$ cat src/rtl/atmega_io_bus_master.sv
// Initiator for the ATmega-style I/O register bus: turns valid/ready commands into
// single-cycle rd_dat/wr_dat strobes, with read-modify-write and poll-until-match.
module atmega_io_bus_master #(
  parameter int unsigned BUS_ADDR_DATA_LEN = 8,
  parameter int unsigned DATA_WIDTH        = 8,
  parameter int unsigned POLL_MAX          = 16,
  parameter int unsigned POLL_GAP          = 4
) (
  input  logic                         clk,
  input  logic                         rst,
  input  logic                         cmd_valid,
  output logic                         cmd_ready,
  input  logic [2:0]                   cmd_op,
  input  logic [BUS_ADDR_DATA_LEN-1:0] cmd_addr,
  input  logic [DATA_WIDTH-1:0]        cmd_data,
  input  logic [DATA_WIDTH-1:0]        cmd_mask,
  output logic                         rsp_valid,
  input  logic                         rsp_ready,
  output logic [DATA_WIDTH-1:0]        rsp_data,
  output logic                         rsp_err,
  output logic [BUS_ADDR_DATA_LEN-1:0] addr_dat,
  output logic                         wr_dat,
  output logic                         rd_dat,
  output logic [DATA_WIDTH-1:0]        bus_dat_out,
  input  logic [DATA_WIDTH-1:0]        bus_dat_in
);

  localparam int unsigned AW       = BUS_ADDR_DATA_LEN;
  localparam int unsigned DW       = DATA_WIDTH;
  localparam int unsigned ATT_W    = $clog2(POLL_MAX + 1);
  localparam int unsigned GAP_W    = (POLL_GAP > 0) ? $clog2(POLL_GAP + 1) : 1;
  localparam int unsigned GAP_LAST = (POLL_GAP > 0) ? POLL_GAP - 1 : 0;

  localparam logic [2:0] OP_WRITE  = 3'd0;
  localparam logic [2:0] OP_READ   = 3'd1;
  localparam logic [2:0] OP_SET    = 3'd2;
  localparam logic [2:0] OP_CLR    = 3'd3;
  localparam logic [2:0] OP_TOGGLE = 3'd4;
  localparam logic [2:0] OP_POLL   = 3'd5;

  typedef enum logic [2:0] {
    S_IDLE = 3'd0,
    S_RD   = 3'd1,
    S_WR   = 3'd2,
    S_GAP  = 3'd3,
    S_RSP  = 3'd4
  } state_e;

  state_e             state_q, state_d;
  logic [2:0]         op_q, op_d;
  logic [AW-1:0]      addr_q, addr_d;
  logic [DW-1:0]      data_q, data_d;
  logic [DW-1:0]      mask_q, mask_d;
  logic [DW-1:0]      wdata_q, wdata_d;
  logic [ATT_W-1:0]   attempt_q, attempt_d;
  logic [GAP_W-1:0]   gap_q, gap_d;
  logic [DW-1:0]      rsp_data_d;
  logic               rsp_err_d;
  logic               rsp_valid_d;
  logic               rd_dat_d;
  logic               wr_dat_d;
  logic [AW-1:0]      addr_dat_d;
  logic [DW-1:0]      bus_dat_out_d;

  assign cmd_ready = (state_q == S_IDLE) & ~rst;

  // State and registered bus/response outputs
  always_ff @(posedge clk) begin
    if (rst) begin
      state_q     <= S_IDLE;
      op_q        <= '0;
      addr_q      <= '0;
      data_q      <= '0;
      mask_q      <= '0;
      wdata_q     <= '0;
      attempt_q   <= '0;
      gap_q       <= '0;
      rsp_data    <= '0;
      rsp_err     <= 1'b0;
      rsp_valid   <= 1'b0;
      rd_dat      <= 1'b0;
      wr_dat      <= 1'b0;
      addr_dat    <= '0;
      bus_dat_out <= '0;
    end else begin
      state_q     <= state_d;
      op_q        <= op_d;
      addr_q      <= addr_d;
      data_q      <= data_d;
      mask_q      <= mask_d;
      wdata_q     <= wdata_d;
      attempt_q   <= attempt_d;
      gap_q       <= gap_d;
      rsp_data    <= rsp_data_d;
      rsp_err     <= rsp_err_d;
      rsp_valid   <= rsp_valid_d;
      rd_dat      <= rd_dat_d;
      wr_dat      <= wr_dat_d;
      addr_dat    <= addr_dat_d;
      bus_dat_out <= bus_dat_out_d;
    end
  end

  // Next-state and next-output decode; strobes follow the state being entered
  always_comb begin
    state_d       = state_q;
    op_d          = op_q;
    addr_d        = addr_q;
    data_d        = data_q;
    mask_d        = mask_q;
    wdata_d       = wdata_q;
    attempt_d     = attempt_q;
    gap_d         = gap_q;
    rsp_data_d    = rsp_data;
    rsp_err_d     = rsp_err;
    rsp_valid_d   = 1'b0;
    rd_dat_d      = 1'b0;
    wr_dat_d      = 1'b0;
    addr_dat_d    = '0;
    bus_dat_out_d = '0;

    unique case (state_q)
      S_IDLE: begin
        if (cmd_valid) begin
          op_d       = cmd_op;
          addr_d     = cmd_addr;
          data_d     = cmd_data;
          mask_d     = cmd_mask;
          attempt_d  = '0;
          gap_d      = '0;
          rsp_data_d = '0;
          rsp_err_d  = 1'b0;
          case (cmd_op)
            OP_WRITE: begin
              wdata_d = cmd_data;
              state_d = S_WR;
            end
            OP_READ, OP_SET, OP_CLR, OP_TOGGLE, OP_POLL: state_d = S_RD;
            default: begin
              rsp_err_d = 1'b1;
              state_d   = S_RSP;
            end
          endcase
        end
      end

      S_RD: begin
        rsp_data_d = bus_dat_in;
        attempt_d  = attempt_q + ATT_W'(1);
        case (op_q)
          OP_SET: begin
            wdata_d = bus_dat_in | data_q;
            state_d = S_WR;
          end
          OP_CLR: begin
            wdata_d = bus_dat_in & ~data_q;
            state_d = S_WR;
          end
          OP_TOGGLE: begin
            wdata_d = bus_dat_in ^ data_q;
            state_d = S_WR;
          end
          OP_POLL: begin
            if (((bus_dat_in ^ data_q) & mask_q) == '0) begin
              rsp_err_d = 1'b0;
              state_d   = S_RSP;
            end else if (attempt_d == ATT_W'(POLL_MAX)) begin
              rsp_err_d = 1'b1;
              state_d   = S_RSP;
            end else if (POLL_GAP == 0) begin
              state_d = S_RD;
            end else begin
              gap_d   = '0;
              state_d = S_GAP;
            end
          end
          default: state_d = S_RSP;
        endcase
      end

      S_WR: state_d = S_RSP;

      S_GAP: begin
        if (gap_q == GAP_W'(GAP_LAST)) begin
          state_d = S_RD;
        end else begin
          gap_d = gap_q + GAP_W'(1);
        end
      end

      S_RSP: begin
        if (rsp_ready) begin
          state_d = S_IDLE;
        end
      end

      default: state_d = S_IDLE;
    endcase

    rsp_valid_d = (state_d == S_RSP);
    rd_dat_d    = (state_d == S_RD);
    wr_dat_d    = (state_d == S_WR);
    if (state_d == S_RD || state_d == S_WR) begin
      addr_dat_d = addr_d;
    end
    if (state_d == S_WR) begin
      bus_dat_out_d = wdata_d;
    end
  end

endmodule

$ cat config.mk
export PLATFORM = ihp-sg13g2
export DESIGN_NAME = atmega_io_bus_master
export DESIGN_NICKNAME = d
export VERILOG_FILES = /design/src/rtl/atmega_io_bus_master.sv
export SDC_FILE = /design/constraint.sdc
export NUM_CORES = 1
export LEC_CHECK = 0
export ABC_AREA = 1
export BUFFER_PORTS_ARGS = -buffer_cell sg13g2_buf_4
export CAP_MARGIN = 20
export CORE_ASPECT_RATIO = 1.25
export CORE_MARGIN = 18
export CORE_UTILIZATION = 55
export CTS_CLUSTER_SIZE = 8
export DETAILED_ROUTE_END_ITERATION = 16
export PLACE_DENSITY = 0.84
export SLEW_MARGIN = 20
export SYNTH_ARGS = -nofsm -noshare
export SYNTH_HDL_FRONTEND = slang
export SYNTH_SLANG_ARGS = --single-unit
$ cat constraint.sdc
create_clock -name clk -period 2.35 [get_ports clk]
set_clock_uncertainty 0.2 [all_clocks]
set_input_delay 0.47 -clock clk [delete_from_list [all_inputs] [get_ports clk]]
set_output_delay 0.47 -clock clk [all_outputs]
set_load 0.02 [all_outputs]
==> out/metrics.cfg, run 1 <==
[floorplanning]
die_w_microns=132
floorplan.die_area_sq_um=20600
n_tap_cell=0
design.portCount=68
floorplan.die.height_microns=156
core_sq_um=11200
effective_utilization_at_floorplan_pct=56.6
placementRows=31

[sta]
setup_viol_count_final=0
drv_fanout=1
fin_crit_period_ns=1.77
layout_worst_path_cycle_share_pct=75.5
worst_slew_pin_slew_ns=0.309
grt_setup_unrepaired=no
postLayoutSetupSlackWorst_ns=0.576
hold_slack_ns=0.0918
max_freq_ghz=0.564
timing_hold_violations_final=0
setup-tns-final_ns=0
final-max-slew-violation-count=0
slew_headroom_pct=87.7

[critical_path]
arrival_time_worst_endpoint_ns=1.10
crit_buf_inv=3
critical_path.max_fanout=4
critPathMaxStageDelay_ns=0.21
critPathTopFamily=simple AND/OR/NAND/NOR gates
setup.worst_path.start_class=register
critPathKind=reg2out
cp_cell_sequence=nor2_2, inv_1, nor2_1, inv_1, nor2_1, buf_4
r2r_slack_ns=0.59
critPathSlowestCell=sg13g2_dfrbpq_1
endpoint_kind=output port
crit_required_ns=1.68

[routing]
viasPerCell=5.45
route.vias.total=3057
postRouteAntennaNets=0
wire_per_inst_microns=22.5
final_routed_drc_violation_total=0
wl_metal4_microns=659
tritonroute_pass_1_iters=4
dr_iter_0_viols=204
detail_route.wirelength_mm=12.6
dr_wl_metal3_mm=4.52
wl_metal2_mm=7.44

[final_layout]
syn2layout_area_growth_pct=30.5
n_fill_cell=506
finish.net_count=595
design_area_sq_um=8270
layout-drive-gt1-share_pct=17.6
utilization_pct=73.9
insertedDiodeCount=0

[global_route]
grt_pass1_vias=2999
grt.overflow.total=0
global_route_wire_length_before_repair_mm=19.9
grt_usage_pct=8.91
maximum_number_of_pins_on_one_net_before_global_route_repair=17
grt_antenna_before_repair=0

[status]
status=complete, but fails checks
violations=max-fanout violations

[power]
switchingPower_mw=0.600
leakage_nw=240
seq_power_share_pct=59.9
power_switching_share_pct=19.6
clkPwrFrac_pct=28.0
vdd_ir_drop_max_mv=3.23
cellPowerDensity_nw_per_um2=371
comb_power_share_pct=12.1
p_int_mw=2.47

[synthesis]
ys_types=29
postSynthRegisterBits=73
portion_of_the_post_synthesis_area_used_by_sequential_elements_pct=56.4
syn_area_cell_sq_um=16.2
netlist_instances=390
yosys_warnings=1
synth_area_sq_um=6340

[clocking]
cts-root-buf=sg13g2_buf_4
cts_htree_levels=4
cts_num_sinks=73
post_cts.resized_instances=0
cts_hold_buf=0
numCtsBuffers=17
worst_skew_pair.late_latency_ns=0.34
cts_setup_buffers=0
cts.clk_slew.worst_paths_ns=0.04
cts_max_path_buffers=2
tritoncts_clock_tree=done

[run]
timing.max_cap.violations=0

[place]
pre_cts_slack_ns=0.441
post_dp_cell_area_sq_um=7840
portBuffers=67
dp.final_hpwl_mm=10.3
gpl.final_weighted_congestion=0.491

[hold_path]
hold_path_class=in2reg

-- area by class of cell --
class | count | area [sq um] | share of cell area, %
Timing Repair Buffer | 92 | 1150 | 14.0
Multi-Input combinational cell | 260 | 2350 | 28.4
Tie cell | 73 | 530 | 6.41
Sequential cell | 73 | 3580 | 43.3
Clock inverter | 7 | 38.1 | 0.461
Clock buffer | 17 | 392 | 4.74
Inverter | 39 | 230 | 2.79
-- routing by layer --
metal	vias up	share of wire (%)	track usage, %
Metal5	-	0	0
Metal2	1336	59	26.5
Metal4	0	5.2	0.796
Metal1	1629	-	-
Metal3	92	36	10.8
-- placed cells by master (no fill, tap or decap), drive strengths merged, types with 8 or more instances in the layout --
master    n
nand3    15
o21ai    40
a22oi    10
a221oi    8
nor2     51
dfrbpq   73
tiehi    73
a21oi    50
inv      46
nand2    47
nand2b   11
buf     109
-- stage by stage --
stage	std cells	total power [mW]
after floorplan	462	2.08
after global placement	537	2.20
after detailed placement	537	2.22
after CTS	561	3.08
after global routing	561	3.18
final	561	3.07
-- Yosys cell counts --
library cell	instances	share of area (%)
sg13g2_nor2_1	47	5.4
sg13g2_a221oi_1	8	1.8
sg13g2_tiehi	1	0.11
sg13g2_inv_1	35	3.0
sg13g2_xor2_1	5	1.1
sg13g2_buf_2	3	0.43
sg13g2_a21o_1	1	0.20
sg13g2_inv_2	1	0.11
sg13g2_nor4_1	1	0.17
sg13g2_xnor2_1	1	0.23
sg13g2_nand3b_1	4	0.80
sg13g2_a21oi_1	48	6.9
sg13g2_nor3_2	2	0.52
sg13g2_a22oi_1	10	1.7
sg13g2_nand2b_1	11	1.6
sg13g2_nor2b_1	2	0.29
sg13g2_inv_4	3	0.52
sg13g2_buf_8	2	0.74
sg13g2_nand2_1	44	5.0
sg13g2_dfrbpq_1	73	56
sg13g2_buf_1	10	1.1
sg13g2_nor3_1	5	0.72
sg13g2_nand3_1	15	2.1
sg13g2_o21ai_1	40	5.7
sg13g2_nor2_2	4	0.69
sg13g2_buf_4	2	0.46
sg13g2_a21oi_2	2	0.46
sg13g2_nand2_2	3	0.52
sg13g2_and2_1	7	1.0
-- registers in the layout, indices dropped and copies added, names as in the netlist, 2 cells and up --
register / cells
addr_dat: 8
addr_q: 8
attempt_q: 5
bus_dat_out: 8
data_q: 8
gap_q: 3
mask_q: 8
op_q: 3
rsp_data: 8
state_q: 2
wdata_q: 8
-- worst paths after layout --
kind | from | end | cells past startpoint
worst min-delay path | rst | attempt_q[3]$_SDFFE_PP0P_ | 2
worst min register to register | attempt_q[4]$_SDFFE_PP0P_ | attempt_q[4]$_SDFFE_PP0P_ | 1
worst max-delay path | rsp_valid$_SDFF_PP0_ | cmd_ready | 6
worst max register to register | rsp_valid$_SDFF_PP0_ | addr_dat[0]$_SDFF_PP0_ | 10
-- kinds of logic after synthesis --
kind of cell / Yosys count / synth area share (%)
AO/OA/AOI/OAI: 109 / 16.8
XOR/XNOR: 6 / 1.37
buffers and inverters: 56 / 6.42
flip-flops: 73 / 56.4
other: 1 / 0.115
AND/OR/NAND/NOR: 145 / 18.8
-- power by group through the flow --
stage	Sequential (mW)	Clock (mW)	Combinational, mW
after detailed placement	1.85	0	0.368
after global placement	1.85	0	0.354
final	1.84	0.858	0.372
after global routing	1.84	0.922	0.418
after floorplan	1.86	0	0.221
after CTS	1.84	0.873	0.371
-- worst reg2reg max path, stage by stage, from the launching register on --
cell	delay, ns
sg13g2_dfrbpq_1	0.21
sg13g2_nor2_2	0.10
sg13g2_inv_1	0.07
sg13g2_nor2_1	0.09
sg13g2_nand2_1	0.18
sg13g2_inv_1	0.15
sg13g2_a21oi_1	0.09
sg13g2_a21oi_1	0.13
sg13g2_nand3_1	0.13
sg13g2_buf_1	0.19
sg13g2_a21oi_1	0.09
Power figures use the tool's default switching activity.
==> run 2: changes to the inputs <==
--- a/config.mk
+++ b/config.mk
@@ -5,7 +5,7 @@
 export SDC_FILE = /design/constraint.sdc
 export NUM_CORES = 1
 export LEC_CHECK = 0
-export ABC_AREA = 1
+export ABC_AREA = 0
 export BUFFER_PORTS_ARGS = -buffer_cell sg13g2_buf_4
 export CAP_MARGIN = 20
 export CORE_ASPECT_RATIO = 1.25
@@ -13,7 +13,7 @@
 export CORE_UTILIZATION = 55
 export CTS_CLUSTER_SIZE = 8
 export DETAILED_ROUTE_END_ITERATION = 16
-export PLACE_DENSITY = 0.84
+export PLACE_DENSITY = 0.83
 export SLEW_MARGIN = 20
 export SYNTH_ARGS = -nofsm -noshare
 export SYNTH_HDL_FRONTEND = slang
==> constraint.sdc (replaced) <==
create_clock -name clk -period 1.8 [get_ports clk]
set_clock_uncertainty 0.2 [all_clocks]
set_input_delay 0.36 -clock clk [delete_from_list [all_inputs] [get_ports clk]]
set_output_delay 0.36 -clock clk [all_outputs]
set_load 0.02 [all_outputs]
==> run 2 against run 1 <==
The run still ends with max-fanout violations unresolved. Largest power group unchanged. Register-to-register slack lost 0.35 ns. Critical path type unchanged. Critical path depth down 2. Cell area rose by 8.8%. Power is 27% higher. Sequential share of layout area shrank 4.6 points. Wire length up 12%. Cell count rose by 8.4%. Flip-flop and latch count down 2. Area after synthesis up 6.0%.
==> out/metrics.cfg, run 2 <==
[routing]
dr_iter_0_viols=279  ; +37%
route.vias.total=3451  ; +13%
postRouteAntennaNets=0  ; unchanged
tritonroute_pass_1_iters=4  ; unchanged
final_routed_drc_violation_total=0  ; unchanged
wire_per_inst_microns=23.1  ; +2.9%
detail_route.wirelength_mm=14.1  ; +12%
viasPerCell=5.68  ; +4.2%

[status]
status=complete, but fails checks
violations=max-fanout violations

[run]
timing.max_cap.violations=0  ; unchanged

[final_layout]
syn2layout_area_growth_pct=33.9
n_fill_cell=521  ; +3.0%
insertedDiodeCount=0  ; unchanged
layout-drive-gt1-share_pct=16.3  ; -1.4 points
utilization_pct=75.6  ; +1.7 points
layout_common_cells=sg13g2_dfrbpq_1 (71), sg13g2_tiehi (71), sg13g2_buf_4 (68)
finish.net_count=640  ; +7.6%
design_area_sq_um=8990  ; +8.8%

[power]
comb_power_share_pct=12.7  ; +0.6 points
power_switching_share_pct=19.2  ; -0.31 points
p_int_mw=3.14  ; +27%
cellPowerDensity_nw_per_um2=433  ; +17%
seq_power_share_pct=58.6  ; -1.3 points
vdd_ir_drop_max_mv=4.84  ; +50%
switchingPower_mw=0.749  ; +25%
clkPwrFrac_pct=28.7  ; +0.7 points
totalPowerFinal_mw=3.89  ; +27%
leakage_nw=244  ; +1.7%

[place]
gpl.final_weighted_congestion=0.502  ; +2.2%
portBuffers=67  ; unchanged
post_dp_cell_area_sq_um=8220  ; +5.0%
dp.final_hpwl_mm=11.2  ; +9.1%

[critical_path]
endpoint_kind=output port
crit_required_ns=1.24  ; -0.44 ns
cp_cell_sequence=or2_1, buf_2, nor3_1, buf_4
r2r_slack_ns=0.24  ; -0.35 ns
worst-r2r-cell-count=6  ; -4
critical_path.max_fanout=8  ; +4
worstSetupEndpoint=cmd_ready
setup.worst_path.start_class=register
critPathSlowestCell=sg13g2_dfrbpq_1
critPathKind=reg2out
critPathMaxStageDelay_ns=0.24  ; +0.03 ns
reg2reg_to=data_q[0]$_SDFFE_PP0P_
arrival_time_worst_endpoint_ns=1.12  ; +0.02 ns
critical_path.startpoint=rsp_valid$_SDFF_PP0_
worst_r2r_startpoint=rsp_valid$_SDFF_PP0_

[floorplanning]
die_w_microns=135  ; +2.1%
floorplan.die_area_sq_um=21500  ; +4.5%
effective_utilization_at_floorplan_pct=56.4  ; -0.19 points
core_sq_um=11900  ; +6.3%
design.portCount=68  ; unchanged
placementRows=32  ; +3.2%
floorplan.die.height_microns=160  ; +2.3%
n_tap_cell=0  ; unchanged

[sta]
layout_worst_path_cycle_share_pct=93.1
slew_headroom_pct=87.4  ; -0.26 points
hold_slack_ns=0.0177  ; -0.0741 ns
fin_crit_period_ns=1.68
setup-tns-final_ns=0  ; unchanged
max_freq_ghz=0.597
drv_fanout=1  ; unchanged
grt_setup_unrepaired=no
setup_viol_count_final=0  ; unchanged
final-max-slew-violation-count=0  ; unchanged
timing_hold_violations_final=0  ; unchanged
worst_slew_pin_slew_ns=0.315  ; +0.00648 ns

[clocking]
tritoncts_clock_tree=done
cts_htree_levels=4  ; unchanged
cts_setup_buffers=0  ; unchanged
cts-root-buf=sg13g2_buf_4
cts_max_path_buffers=2  ; unchanged
cts.clk_slew.worst_paths_ns=0.03  ; about the same
numCtsBuffers=17  ; unchanged
worst_skew_pair.late_latency_ns=0.34  ; about the same
cts_num_sinks=71  ; -2.7%

[global_route]
grt.overflow.total=0  ; unchanged
grt_antenna_before_repair=0  ; unchanged
grt_pass1_vias=3396  ; +13%
maximum_number_of_pins_on_one_net_before_global_route_repair=17  ; unchanged
global_route_wire_length_before_repair_mm=22.8  ; +15%
grt_usage_pct=9.55  ; +0.63 points

[synthesis]
syn_area_cell_sq_um=16.1  ; -0.88%
yosys_warnings=1  ; unchanged
synth_area_leaders=sg13g2_dfrbpq_1 (52%), sg13g2_a21oi_1 (7.6%), sg13g2_nand2_1 (6.8%), sg13g2_a22oi_1 (3.7%), sg13g2_nor2_1 (3.7%)
synth_area_sq_um=6720  ; +6.0%
ys_types=30  ; +3.4%
post-synth-top-area-cell=sg13g2_dfrbpq_1
synth.most_common_cell=sg13g2_dfrbpq_1
portion_of_the_post_synthesis_area_used_by_sequential_elements_pct=51.8  ; -4.6 points
postSynthRegisterBits=71  ; -2.7%
yosysTopAreaCellShare_pct=51.8  ; -4.6 points
netlist_instances=417  ; +6.9%
synth-main-ff-cell=sg13g2_dfrbpq_1
synth_commonest_cells=sg13g2_dfrbpq_1 (71), sg13g2_nand2_1 (63), sg13g2_a21oi_1 (56), sg13g2_nor2_1 (34), sg13g2_a22oi_1 (23)

[hold_path]
hold_path_class=in2reg

[run 2: what timing repair did]
item	CTS	global route
resized for setup	0	1
hold endpoints to repair	13	7
endpoints found under the setup margin	0	1
hold buffers	13	7
[run 2: logic make-up (layout without fill, tap and decap cells)]
logic type	after synthesis	in the layout	synth area share, %
flops	71	71	51.8
simple gates	168	168	21.3
xor+xnor	15	15	3.24
buf+inv	41	162	4.76
other cells	1	71	0.108
mux	6	6	1.62
compound gates	115	115	17.2
[run 2: power groups by stage]
stage | logic (mW) | registers, mW | clock network (mW)
after floorplan | 0.284 | 2.30 | 0
after global placement | 0.445 | 2.30 | 0
after detailed placement | 0.458 | 2.30 | 0
after CTS | 0.478 | 2.28 | 1.14
after global routing | 0.548 | 2.29 | 1.22
final | 0.494 | 2.28 | 1.12
[run 2: final cells by class]
class	instances	area, sq um	share of cell area [%]
tie	71	515	5.73
multi-input combinational	304	2910	32.4
inverter	14	76.2	0.847
clock buffer	17	392	4.36
clock inverter	9	49.0	0.545
timing repair buffer	122	1570	17.5
sequential	71	3480	38.7
[run 2: worst max-delay path, delay by kind of cell (launching register included)]
kind          cells  cell delay (ns)
flops             1             0.24
simple gates      2             0.29
buf+inv           2             0.26
[run 2: per-layer routing]
layer	part of all wire, %	up-vias	GRT usage (%)	wire [microns]
Metal2	59	1503	27.4	8370
Metal5	0.11	-	0	15
Metal1	-	1803	-	-
Metal4	4.3	2	0	606
Metal3	36	143	12.4	5090
[run 2: worst min-delay path by stage]
stage / from / end / slack, ns / cells past startpoint
after floorplan: mask_q[7]$_SDFFE_PP0P_ / mask_q[7]$_SDFFE_PP0P_ / 0.08 / 2
after detailed placement: mask_q[6]$_SDFFE_PP0P_ / mask_q[6]$_SDFFE_PP0P_ / 0.09 / 2
after CTS: cmd_mask[3] / mask_q[3]$_SDFFE_PP0P_ / 0.001 / 3
after global placement: addr_q[6]$_SDFF_PP0_ / addr_q[6]$_SDFF_PP0_ / 0.09 / 2
after global routing: cmd_mask[1] / mask_q[1]$_SDFFE_PP0P_ / 0.0004 / 3
final: cmd_addr[1] / addr_q[1]$_SDFF_PP0_ / 0.02 / 3
[run 2: stage by stage]
stage,setup WS (ns),std cells
floorplan,0.223,487
global placement,0.295,562
detailed placement,0.237,562
CTS,0.0536,601
global route,0.0290,608
finish,0.124,608
==> run 3: changes to the inputs <==
--- a/config.mk
+++ b/config.mk
@@ -6,6 +6,7 @@
 export NUM_CORES = 1
 export LEC_CHECK = 0
 export ABC_AREA = 0
+export ABC_CLOCK_PERIOD_IN_PS = 1800
 export BUFFER_PORTS_ARGS = -buffer_cell sg13g2_buf_4
 export CAP_MARGIN = 20
 export CORE_ASPECT_RATIO = 1.25
@@ -13,7 +14,7 @@
 export CORE_UTILIZATION = 55
 export CTS_CLUSTER_SIZE = 8
 export DETAILED_ROUTE_END_ITERATION = 16
-export PLACE_DENSITY = 0.83
+export PLACE_DENSITY_LB_ADDON = 0.1
 export SLEW_MARGIN = 20
 export SYNTH_ARGS = -nofsm -noshare
 export SYNTH_HDL_FRONTEND = slang
==> run 3 against run 2 <==
The flow still finishes with violations (max-fanout violations). Register-to-register slack got worse by 0.03 ns. Count of clock-buffer cells in the layout is the same. First-iteration DRC count down 6.1%. Fmax down 2.4%. Power fell by 0.48%. Sequential share of layout area increased by 0.46 points. Via count is 2.0% lower. Cell count down 0.49%. Worst hold slack got worse by 0.0073 ns. Die area unchanged. Wire length decreased by 2.5%. Largest cell class unchanged.
==> out/metrics.cfg, run 3 (synthesis results as in run 2) <==
[floorplanning]
placementRows=32  ; unchanged
die_w_microns=135  ; unchanged
effective_utilization_at_floorplan_pct=56.4  ; unchanged
core_sq_um=11900  ; unchanged
n_tap_cell=0  ; unchanged
floorplan.die_area_sq_um=21500  ; unchanged
design.portCount=68  ; unchanged
floorplan.die.height_microns=160  ; unchanged

[global_route]
grt_antenna_before_repair=0  ; unchanged
global_route_wire_length_before_repair_mm=22.2  ; -2.8%
maximum_number_of_pins_on_one_net_before_global_route_repair=17  ; unchanged
grt.overflow.total=0  ; unchanged
grt_usage_pct=9.19  ; -0.35 points
grt_pass1_vias=3405  ; +0.27%

[sta]
fin_crit_period_ns=1.72  ; +0.0414 ns
final-max-slew-violation-count=0  ; unchanged
worst_slew_pin_slew_ns=0.338  ; +0.0229 ns
setup-tns-final_ns=0  ; unchanged
drv_fanout=1  ; unchanged
slew_headroom_pct=86.5  ; -0.91 points
postLayoutSetupSlackWorst_ns=0.0824  ; -0.0414 ns
setup_viol_count_final=0  ; unchanged
timing_hold_violations_final=0  ; unchanged
layout_worst_path_cycle_share_pct=95.4  ; +2.3 points
max_freq_ghz=0.582  ; -2.4%
grt_setup_unrepaired=no

[routing]
viasPerCell=5.59  ; -1.5%
final_routed_drc_violation_total=0  ; unchanged
wl_metal2_mm=8.03  ; -4.1%
dr_iter_0_viols=262  ; -6.1%
wl_metal4_microns=638  ; +5.3%
wire_per_inst_microns=22.7  ; -2.0%
route.vias.total=3381  ; -2.0%
postRouteAntennaNets=0  ; unchanged
detail_route.wirelength_mm=13.7  ; -2.5%
dr_wl_metal3_mm=5.00  ; -1.6%
tritonroute_pass_1_iters=4  ; unchanged

[clocking]
tritoncts_clock_tree=done
cts_max_path_buffers=2  ; unchanged
worst_skew_pair.late_latency_ns=0.33  ; about the same
numCtsBuffers=17  ; unchanged
cts_htree_levels=4  ; unchanged
cts_num_sinks=71  ; unchanged
cts.clk_slew.worst_paths_ns=0.03  ; about the same
cts_setup_buffers=0  ; unchanged
cts-root-buf=sg13g2_buf_4

[place]
post_dp_cell_area_sq_um=8250  ; +0.33%
dp.final_hpwl_mm=11.0  ; -1.8%
portBuffers=67  ; unchanged
pre_cts_slack_ns=0.216  ; -0.0208 ns
gpl.final_weighted_congestion=0.492  ; -1.9%

[status]
violations=max-fanout violations
status=complete, but fails checks

[final_layout]
syn2layout_area_growth_pct=32.4
design_area_sq_um=8890  ; -1.2%
layout-drive-gt1-share_pct=16.2  ; -0.085 points
finish.net_count=637  ; -0.47%
utilization_pct=74.7  ; -0.88 points
insertedDiodeCount=0  ; unchanged
layout_common_cells=sg13g2_dfrbpq_1 (71), sg13g2_tiehi (71), sg13g2_buf_4 (69)

[critical_path]
crit_required_ns=1.24  ; about the same
critPathKind=in2out
setup.worst_path.start_class=input pin
arrival_time_worst_endpoint_ns=1.16  ; +0.04 ns
critical_path.max_fanout=7  ; -1
endpoint_kind=output port

[hold_path]
hold_path_class=in2reg

[run]
timing.max_cap.violations=0  ; unchanged

[power]
leakage_nw=237  ; -2.7%
cellPowerDensity_nw_per_um2=436  ; +0.70%
p_int_mw=3.14  ; -0.27%
comb_power_share_pct=12.3  ; -0.4 points
clkPwrFrac_pct=28.7  ; about the same
vdd_ir_drop_max_mv=5.32  ; +9.9%
power_switching_share_pct=19.1  ; -0.17 points
switchingPower_mw=0.739  ; -1.4%
seq_power_share_pct=59.0  ; +0.4 points

==> run 3: changes by cell type in the layout (fill, tap and decap cells not counted), sizes merged <==
cell | before | now
buf | 119 | 124
dlygate4sd3 | 20 | 12
==> run 3: path summary, 6_finish.rpt <==
path	from	endpoint	slack (ns)	cells after the start
setup / recovery	rst	cmd_ready	0.08	5
hold reg to reg	addr_q[4]$_SDFF_PP0_	addr_q[4]$_SDFF_PP0_	0.10	2
hold / removal	cmd_mask[0]	mask_q[0]$_SDFFE_PP0P_	0.01	3
setup reg to reg	op_q[1]$_SDFFE_PP0P_	wdata_q[5]$_SDFF_PP0_	0.21	7
==> run 3: power groups by stage <==
stage / Combinational, mW / Clock, mW / Sequential (mW)
after floorplan: 0.284 / 0 / 2.30
after global placement: 0.445 / 0 / 2.30
after detailed placement: 0.456 / 0 / 2.31
after CTS: 0.474 / 1.13 / 2.28
after global routing: 0.531 / 1.20 / 2.29
final: 0.477 / 1.11 / 2.29
==> run 3: area by class of cell <==
| class | instances | area, sq um |
|---|---|---|
| flip-flops and latches | 71 | 3480 |
| repair buffers | 119 | 1470 |
| inverters | 14 | 76.2 |
| fillers | 578 | 3010 |
| tie cells | 71 | 515 |
| multi-input cells | 304 | 2910 |
| clock buffers | 17 | 392 |
| clock inverters | 9 | 49.0 |
==> run 3: metrics by stage <==
stage / std cells / hold slack [ns] / power [mW]
floorplan: 487 / 0.0779 / 2.58
global placement: 567 / 0.0928 / 2.75
detailed placement: 567 / 0.0961 / 2.76
CTS: 603 / 0.00310 / 3.89
global route: 605 / 0.000880 / 4.02
finish: 605 / 0.0104 / 3.87
==> run 3: worst max-delay path: stages <==
cell	delay [ns]
sg13g2_dlygate4sd3_1	0.36
sg13g2_buf_4	0.09
sg13g2_buf_1	0.09
sg13g2_nor3_1	0.11
sg13g2_buf_4	0.13
==> run 3: timing repair <==
item	in CTS	in global routing
hold endpoints to repair	11	2
resized for setup	0	0
hold buffers	10	2
endpoints found under the setup margin	0	0
==> run 3: per-layer routing <==
layer / vias to the layer above / share of wire [%] / global-route usage (%)
Metal1: 1790 / - / -
Metal2: 1468 / 58 / 25.4
Metal3: 117 / 36 / 12.2
Metal4: 6 / 4.6 / 0.636
Metal5: - / 0.42 / 0
